**config.mk**
```make
export PLATFORM = asap7
export DESIGN_NAME = slide_pattern_ctrl
export DESIGN_NICKNAME = d
export VERILOG_FILES = /design/src/rtl/slide_pattern_ctrl.sv
export SDC_FILE = /design/constraint.sdc
export NUM_CORES = 1
export LEC_CHECK = 0
export CAP_MARGIN = 20
export CORE_ASPECT_RATIO = 1.75
export CORE_MARGIN = 1
export CORE_UTILIZATION = 59
export CORNER = TC
export DETAILED_ROUTE_END_ITERATION = 8
export DONT_BUFFER_PORTS = 1
export GPL_TIMING_DRIVEN = 0
export PLACE_DENSITY = 0.77
export SLEW_MARGIN = 20
export SYNTH_ARGS = -nofsm -noshare
export SYNTH_HDL_FRONTEND = slang
export SYNTH_SLANG_ARGS = --single-unit
```
**constraint.sdc**
```tcl
# times in ps, capacitances in fF
create_clock -name clk -period 400 [get_ports clk]
set_input_delay 120 -clock clk [delete_from_list [all_inputs] [get_ports clk]]
set_output_delay 120 -clock clk [all_outputs]
set_load 2 [all_outputs]
```
**src/rtl/slide_pattern_ctrl.sv**
```systemverilog
`default_nettype none
// ============================================================================
// Module   : slide_pattern_ctrl
// Brief    : Single moving-dot LED sequencer with prescaler and start/stop/step
//            control. Optional macro SLIDE_SIM_FAST_EN selects the short
//            SIM_COUNT tick period for simulation.
// Revision : 1.0 - initial release
// ============================================================================
module slide_pattern_ctrl #(
    parameter int                WIDTH      = 16,
    parameter int                CNT_W      = 26,
    parameter logic [CNT_W-1:0]  BASE_COUNT = 26'h3FFFFFF,
    parameter int                SIM_COUNT  = 16
) (
    input  logic             clk,
    input  logic             rst,
    input  logic             start,
    input  logic             stop,
    input  logic             step,
    input  logic [1:0]       mode,
    input  logic [1:0]       speed,
    output logic [WIDTH-1:0] dataOut,
    output logic             busy,
    output logic             wrap
);

    localparam logic [1:0] c_idle  = 2'd0;
    localparam logic [1:0] c_run   = 2'd1;
    localparam logic [1:0] c_pause = 2'd2;

    localparam logic c_dir_right = 1'b0;
    localparam logic c_dir_left  = 1'b1;

    localparam logic [WIDTH-1:0] c_msb      = {1'b1, {(WIDTH-1){1'b0}}};
    localparam logic [WIDTH-1:0] c_lsb      = {{(WIDTH-1){1'b0}}, 1'b1};
    localparam logic [WIDTH-1:0] c_msb_next = c_msb >> 1;
    localparam logic [WIDTH-1:0] c_lsb_next = c_lsb << 1;

`ifdef SLIDE_SIM_FAST_EN
    localparam logic c_fast = 1'b1;
`else
    localparam logic c_fast = 1'b0;
`endif
    localparam logic [CNT_W-1:0] c_base = c_fast ? CNT_W'(SIM_COUNT) : BASE_COUNT;

    logic [1:0]       state_q,   state_d;
    logic [WIDTH-1:0] data_q,    data_d;
    logic             dir_q,     dir_d;
    logic [CNT_W-1:0] counter_q, counter_d;
    logic [1:0]       mode_q,    mode_d;
    logic [1:0]       speed_q,   speed_d;
    logic             busy_q,    busy_d;
    logic             wrap_q,    wrap_d;

    logic [CNT_W-1:0] w_scaled;
    logic [CNT_W-1:0] w_last;
    logic             w_tick;

    logic [WIDTH-1:0] w_adv_data;
    logic             w_adv_dir;
    logic             w_adv_wrap;
    logic             w_adv_end;

    // Period is BASE >> (2*speed), floored at one clock.
    assign w_scaled = c_base >> {speed_q, 1'b0};
    assign w_last   = (w_scaled == '0) ? '0 : (w_scaled - CNT_W'(1));
    assign w_tick   = (state_q == c_run) && (counter_q == w_last);

    always_comb begin
        w_adv_data = data_q;
        w_adv_dir  = dir_q;
        w_adv_wrap = 1'b0;
        w_adv_end  = 1'b0;
        case (mode_q)
            2'd0: begin
                if (data_q == c_lsb) begin
                    w_adv_data = c_msb;
                    w_adv_wrap = 1'b1;
                end else begin
                    w_adv_data = data_q >> 1;
                end
            end
            2'd1: begin
                if (data_q == c_msb) begin
                    w_adv_data = c_lsb;
                    w_adv_wrap = 1'b1;
                end else begin
                    w_adv_data = data_q << 1;
                end
            end
            2'd2: begin
                // Ends reverse direction regardless of the current dir.
                if (data_q == c_lsb) begin
                    w_adv_data = c_lsb_next;
                    w_adv_dir  = c_dir_left;
                    w_adv_wrap = 1'b1;
                end else if (data_q == c_msb) begin
                    w_adv_data = c_msb_next;
                    w_adv_dir  = c_dir_right;
                    w_adv_wrap = 1'b1;
                end else if (dir_q == c_dir_left) begin
                    w_adv_data = data_q << 1;
                end else begin
                    w_adv_data = data_q >> 1;
                end
            end
            default: begin
                if (data_q == c_lsb) begin
                    w_adv_data = c_msb;
                    w_adv_dir  = c_dir_right;
                    w_adv_wrap = 1'b1;
                    w_adv_end  = 1'b1;
                end else begin
                    w_adv_data = data_q >> 1;
                end
            end
        endcase
    end

    always_comb begin
        state_d   = state_q;
        data_d    = data_q;
        dir_d     = dir_q;
        counter_d = '0;
        mode_d    = mode_q;
        speed_d   = speed_q;
        wrap_d    = 1'b0;
        case (state_q)
            c_idle: begin
                data_d = c_msb;
                dir_d  = c_dir_right;
                if (start) begin
                    state_d = c_run;
                    mode_d  = mode;
                    speed_d = speed;
                end
            end
            c_run: begin
                // A stop on a tick cycle pauses without advancing.
                if (stop) begin
                    state_d = c_pause;
                end else if (w_tick) begin
                    data_d = w_adv_data;
                    dir_d  = w_adv_dir;
                    wrap_d = w_adv_wrap;
                    if (w_adv_end) begin
                        state_d = c_idle;
                    end
                end else begin
                    counter_d = counter_q + CNT_W'(1);
                end
            end
            c_pause: begin
                if (stop) begin
                    state_d = c_idle;
                    data_d  = c_msb;
                    dir_d   = c_dir_right;
                end else if (start) begin
                    state_d = c_run;
                    mode_d  = mode;
                    speed_d = speed;
                end else if (step) begin
                    data_d = w_adv_data;
                    dir_d  = w_adv_dir;
                    wrap_d = w_adv_wrap;
                    if (w_adv_end) begin
                        state_d = c_idle;
                    end
                end
            end
            default: begin
                state_d = c_idle;
                data_d  = c_msb;
                dir_d   = c_dir_right;
            end
        endcase
        busy_d = (state_d != c_idle);
    end

    always_ff @(posedge clk or negedge rst) begin
        if (!rst) begin
            state_q   <= c_idle;
            data_q    <= c_msb;
            dir_q     <= c_dir_right;
            counter_q <= '0;
            mode_q    <= 2'd0;
            speed_q   <= 2'd0;
            busy_q    <= 1'b0;
            wrap_q    <= 1'b0;
        end else begin
            state_q   <= state_d;
            data_q    <= data_d;
            dir_q     <= dir_d;
            counter_q <= counter_d;
            mode_q    <= mode_d;
            speed_q   <= speed_d;
            busy_q    <= busy_d;
            wrap_q    <= wrap_d;
        end
    end

    assign dataOut = data_q;
    assign busy    = busy_q;
    assign wrap    = wrap_q;

endmodule
`default_nettype wire

```
==> out/results.txt, run 1 <==
Synth Instances -> 283
synth top area cells -> DFFASRHQNx1 (46%), AND3x1 (5.9%), OAI22x1 (5.6%)
clk_skew -> 4.21 ps
sw power -> 0.124 mW
clk root buf -> BUFx4
largest net degree at the start of global routing -> 52
TritonRoute pass-1 iters -> 4
Clock Pin Slew Worst Setup and Hold Paths -> 28 ps
DIE HEIGHT -> 13.1 um
GP Congestion -> 0.544
# diodes -> 0
worst stage delay on the critical path -> 84 ps
Setup Buffers After CTS -> 0
Sw Ratio -> 39.2%
Reg power frac -> 35.1%
CTS resizes -> 0
sequential-to-total area share from yosys stat -> 46.2%
# setup viols final -> 0
Clock Path Buffers -> 2
most frequently used flop master after synthesis -> DFFASRHQNx1
CP max-delay cell -> DFFASRHQNx1
M4 wire length -> 47 um
Buffers on Ports -> 0
fin nets -> 349
Synth Cell Area -> 41.8 sq um
Total Neg Setup Slack -> 0 ps
via count -> 2,782
crit-path cells -> OR4x1, OR3x1, BUFx3, OR5x1, OR3x1, XOR2x2, AND2x4
Critical path buffers and inverters -> 1
M2 wire length -> 231 um
Yosys top cell area share -> 46.2%
most common cell in the synthesized netlist -> DFFASRHQNx1
min-delay worst type -> in2async
Ports -> 27
YS warnings -> 1
WL/cell -> 1.69 um
fmax -> 2620 MHz
Total GRT Usage -> 8.27%
Crit path max-delay family -> simple AND/OR/NAND/NOR gates
total power draw -> 0.316 mW
vias in the first global route -> 2,625
P&R area growth vs syn -> 13.1%
CP dominant cell by count -> OR3x1
Slew HR -> 79.8%
Hold-fix buffers, CTS -> 0
WL M3 -> 406 um
crit end category -> flop
CP arrival -> 427 ps
core box area -> 68.2 sq um
clock latency at the later pin of the worst-skew pair -> 60 ps
largest area contributor in the netlist -> DFFASRHQNx1
Num CTS Buffers -> 5
Gate power share -> 36.9%
Leak -> 32.1 nW
CTS tree -> built
post-DP HPWL -> 527 um
Clock power frac -> 28.0%
share of cells above drive strength 1 -> 22.6%
residual DRC count -> 0
Chip Width -> 8.37 um
critical path launch point type -> flop
TritonCTS Sinks -> 51
Internal -> 0.192 mW
Critical Path RT -> 446 ps
Peak VDD IR -> 1.96 mV
Slew @ Worst Pin -> 64.5 ps
die area -> 110 sq um
status -> finished clean
synth unique cells -> 32
Final ANT Viol Nets -> 0
Final Cycle Share -> 95.4%
initial DRC count -> 70
cell row count -> 40
Setup CP Type -> reg2reg
gr ovfl total -> 0
H-tree levels -> 2
RSZ-0062 raised after global routing -> false
Syn Area/Cell -> 0.148 sq um
power density over the cells -> 6680 nW/um^2
Via density -> 6.61
Synth Register Bits -> 51
most frequent cells after synthesis -> DFFASRHQNx1 (51), INVx1 (31), AND3x1 (28), NAND2x1 (25), AO21x1 (17)
global-route wire length before repair -> 1.17 mm
Final Hold Vio Count -> 0
FFs w/ async S/R, synth -> 100%
Max Slew Vio Count -> 0
Initial Util -> 61.3%
CP max FO -> 9
fin crit period -> 381 ps
Max Cap Violations -> 0
total wire length -> 711 um
## power groups by stage
| stage | Sequential, mW | Clock [mW] | Combinational (mW) |
|---|---|---|---|
| after floorplan | 0.112 | 0 | 0.106 |
| after global placement | 0.114 | 0 | 0.115 |
| after detailed placement | 0.114 | 0 | 0.116 |
| after CTS | 0.111 | 0.0900 | 0.116 |
| after global routing | 0.111 | 0.0939 | 0.122 |
| final | 0.111 | 0.0884 | 0.116 |
## sequential cells by signal (all words and copies together) (netlist names)
register,flops
busy,1
counter_q,26
dataOut,16
dir_q,1
mode_q,2
speed_q,2
state_q,2
wrap,1
## worst reg2reg max path, delay by kind of cell, from the launching register on
family | cells | stage delay [ps]
and+or+nand+nor | 5 | 223
xor gates and xnor gates | 1 | 36
buffers and inverters | 1 | 26
DFF | 1 | 84
## area by class of cell
cell class	instances	area [sq um]
tie cells	51	2.23
inverters	31	1.36
clock buffers	7	0.860
fillers	388	20.9
plain buffers	13	1.33
well taps	80	2.33
multi-input cells	187	19.8
clock inverters	1	0.0875
flip-flops and latches	51	19.3
## final timing paths
kind / from / endpoint / slack, ps / cells after the start
setup / recovery: counter_q[0] / counter_q[25] / 19 / 7
hold / removal: rst / counter_q[4] / 32 / 0
setup reg to reg: counter_q[0] / counter_q[25] / 19 / 7
hold reg to reg: dataOut[5] / dataOut[5] / 67 / 1
max in group asynchronous: rst / dataOut[15] / 344 / 0
min in group clk: speed[1] / speed_q[1] / 61 / 1
## per-stage QoR
stage | cells | worst slack (ps) | util, % | instance area, sq um | hold slack, ps
6_report | 421 | 18.5 | 69.3 | 47.3 | 32.2
5_1_grt | 421 | 8.56 | 69.3 | 47.3 | 28.5
4_1_cts | 421 | 18.6 | 69.3 | 47.3 | 28.9
3_5_place_dp | 413 | 22.6 | 67.9 | 46.3 | 68.3
3_3_place_gp | 413 | 22.0 | 67.9 | 46.3 | 67.7
2_1_floorplan | 333 | 38.7 | - | 44.0 | 62.2
## placed cells by master (no fill, tap or decap), drive strengths merged, types with 16 or more instances in the layout
cell type  synthesis  final
AND2              16     16
AND3              28     28
AO21              17     17
BUF               13     20
DFFASRHQN         51     51
INV               31     32
NAND2             25     25
OAI22             16     16
OR3               16     16
TIEHI              1     51
## cells by family (layout without fill, tap and decap cells)
group	after synthesis	after routing	synth area share, %
AOI/OAI and AO/OA	69	69	20.7
xor gates and xnor gates	6	6	2.30
buffers and inverters	44	52	6.41
DFF	51	51	46.2
other	1	51	0.105
and+or+nand+nor	112	112	24.3
## metal layers
| layer | global-route usage, % | vias up | part of all wire (%) |
|---|---|---|---|
| M6 | 0 | 0 | 0 |
| M5 | 2.93 | 0 | 3.5 |
| M7 | 0 | - | 0 |
| M3 | 18.8 | 125 | 57 |
| M4 | 2.55 | 19 | 6.6 |
| M2 | 15.9 | 1584 | 32 |
| M1 | - | 1054 | - |
Note: power is estimated with default switching activity, not from simulation.
==> run 2, diff against run 1 <==
- BUFFER_PORTS_ARGS: default -> -buffer_cell BUFx2_ASAP7_75t_R
- DONT_BUFFER_PORTS: 1 -> default
- PLACE_DENSITY: 0.77 -> 0.81
==> run 2 against run 1 <==
Effect of this change: final cell count is 6.2% higher; clock skew is essentially flat; clock power down 15%; critical path type unchanged; largest cell class unchanged.
==> out/results.txt, run 2 (synthesized netlist as in run 1, its figures left out) <==
status -> finished clean
CP max FO -> 9
P&R area growth vs syn -> 17.1%
Clock Path Buffers -> 2
CTS tree -> built
critical path launch point type -> flop
residual DRC count -> 0
Leak -> 34.6 nW
# diodes -> 0
CP max-delay cell -> DFFASRHQNx1
Buffers on Ports -> 26
max reg flops -> 26
CTS resizes -> 0
Critical Path RT -> 446 ps
TritonCTS Sinks -> 51
total wire length -> 735 um
Ports -> 27
clock latency at the later pin of the worst-skew pair -> 59 ps
GP Congestion -> 0.550
post-route cell area -> 49.0 sq um
fill cell count -> 380
CP dominant cell by count -> OR3x1
Setup CP Type -> reg2reg
vias in the first global route -> 2,844
Final Cycle Share -> 95.2%
CP arrival -> 427 ps
via count -> 2,929
clk root buf -> BUFx4
Via density -> 6.55
instance area at placement -> 48.2 sq um
Chip Width -> 8.37 um
M4 usage -> 2.01%
gr ovfl total -> 0
cell count after placement -> 439
GR Util M2 -> 16.4%
GR Util M3 -> 20.0%
total power draw -> 0.310 mW
Final ANT Viol Nets -> 0
Slew @ Worst Pin -> 223 ps
Layout Cells excl Fill -> 447
commonest cells after routing, fill and taps aside -> DFFASRHQNx1 (51), TIEHIx1 (51), BUFx2 (34)
Min Hold Slack -> 66.1 ps
core box area -> 68.2 sq um
initial DRC count -> 47
Most Crowded Layer GR -> M3
global-route wire length before repair -> 1.23 mm
share of cells above drive strength 1 -> 28.1%
Setup Buffers After CTS -> 0
# setup viols final -> 0
Slew HR -> 30.3%
Clock Pin Slew Worst Setup and Hold Paths -> 29 ps
power density over the cells -> 6340 nW/um^2
Final Hold Vio Count -> 0
post-DP HPWL -> 542 um
Max Slew Vio Count -> 0
die area -> 110 sq um
DIE HEIGHT -> 13.1 um
fin crit period -> 381 ps
RSZ-0062 raised after global routing -> false
Initial Util -> 61.3%
TritonRoute pass-1 iters -> 3
clk_skew -> 4.23 ps
H-tree levels -> 2
Max Cap Violations -> 0
Hold-fix buffers, CTS -> 0
crit end category -> flop
Total Neg Setup Slack -> 0 ps
Critical path buffers and inverters -> 1
Crit path max-delay family -> simple AND/OR/NAND/NOR gates
WL/cell -> 1.64 um
min-delay worst type -> reg2reg
crit-path cells -> OR4x1, OR3x1, BUFx3, OR5x1, OR3x1, XOR2x2, AND2x4
Num CTS Buffers -> 5
worst stage delay on the critical path -> 84 ps
fin nets -> 375
Peak VDD IR -> 1.98 mV
Total GRT Usage -> 8.57%
cell row count -> 40
Top reg by flops -> counter_q
fmax -> 2630 MHz
largest net degree at the start of global routing -> 52
run 2: cell types whose count changed in the layout (fill, tap and decap cells not counted):
| cell | delta |
|---|---|
| INVx3 | +2 |
| INVx4 | -1 |
| BUFx8 | -2 |
| BUFx2 | +27 |
run 2: final timing paths:
kind,slack [ps],end,depth (start not counted),start
worst max-delay path,19,counter_q[25],7,counter_q[0]
worst min-delay path,66,dataOut[0],1,dataOut[0]
worst max register to register,19,counter_q[25],7,counter_q[0]
worst min register to register,66,dataOut[0],1,dataOut[0]
max in group asynchronous,209,dataOut[15],1,rst
min in group asynchronous,102,counter_q[25],1,rst
run 2: routing by layer:
| metal | routed length (um) | up-vias |
|---|---|---|
| M7 | 0 | - |
| M6 | 0 | 0 |
| M5 | 25 | 0 |
| M4 | 43 | 23 |
| M3 | 428 | 136 |
| M2 | 237 | 1664 |
| M1 | - | 1106 |
run 2: layout make-up:
cell class / count / area (sq um) / share of cell area [%]
multi-input combinational: 187 / 19.8 / 40.4
sequential: 51 / 19.3 / 39.5
tap: 80 / 2.33 / 4.76
tie: 51 / 2.23 / 4.55
timing repair buffer: 26 / 1.90 / 3.87
inverter: 31 / 1.36 / 2.77
buffer: 13 / 1.33 / 2.71
clock buffer: 6 / 0.583 / 1.19
clock inverter: 2 / 0.146 / 0.298
run 2: where the power goes:
part | switching (mW) | internal [mW] | total (mW) | leakage, nW
Combinational | 0.0714 | 0.0526 | 0.124 | 26.3
Clock | 0.0480 | 0.0273 | 0.0753 | 0.819
Sequential | 0.00991 | 0.101 | 0.111 | 7.43
Total | 0.129 | 0.181 | 0.310 | 34.6
run 2: per-stage QoR:
stage	worst slack [ps]	util, %
after floorplan	38.7	-
after global placement	22.6	70.7
after detailed placement	23.0	70.7
after CTS	18.3	71.8
after global routing	10.9	71.8
final	19.3	71.8
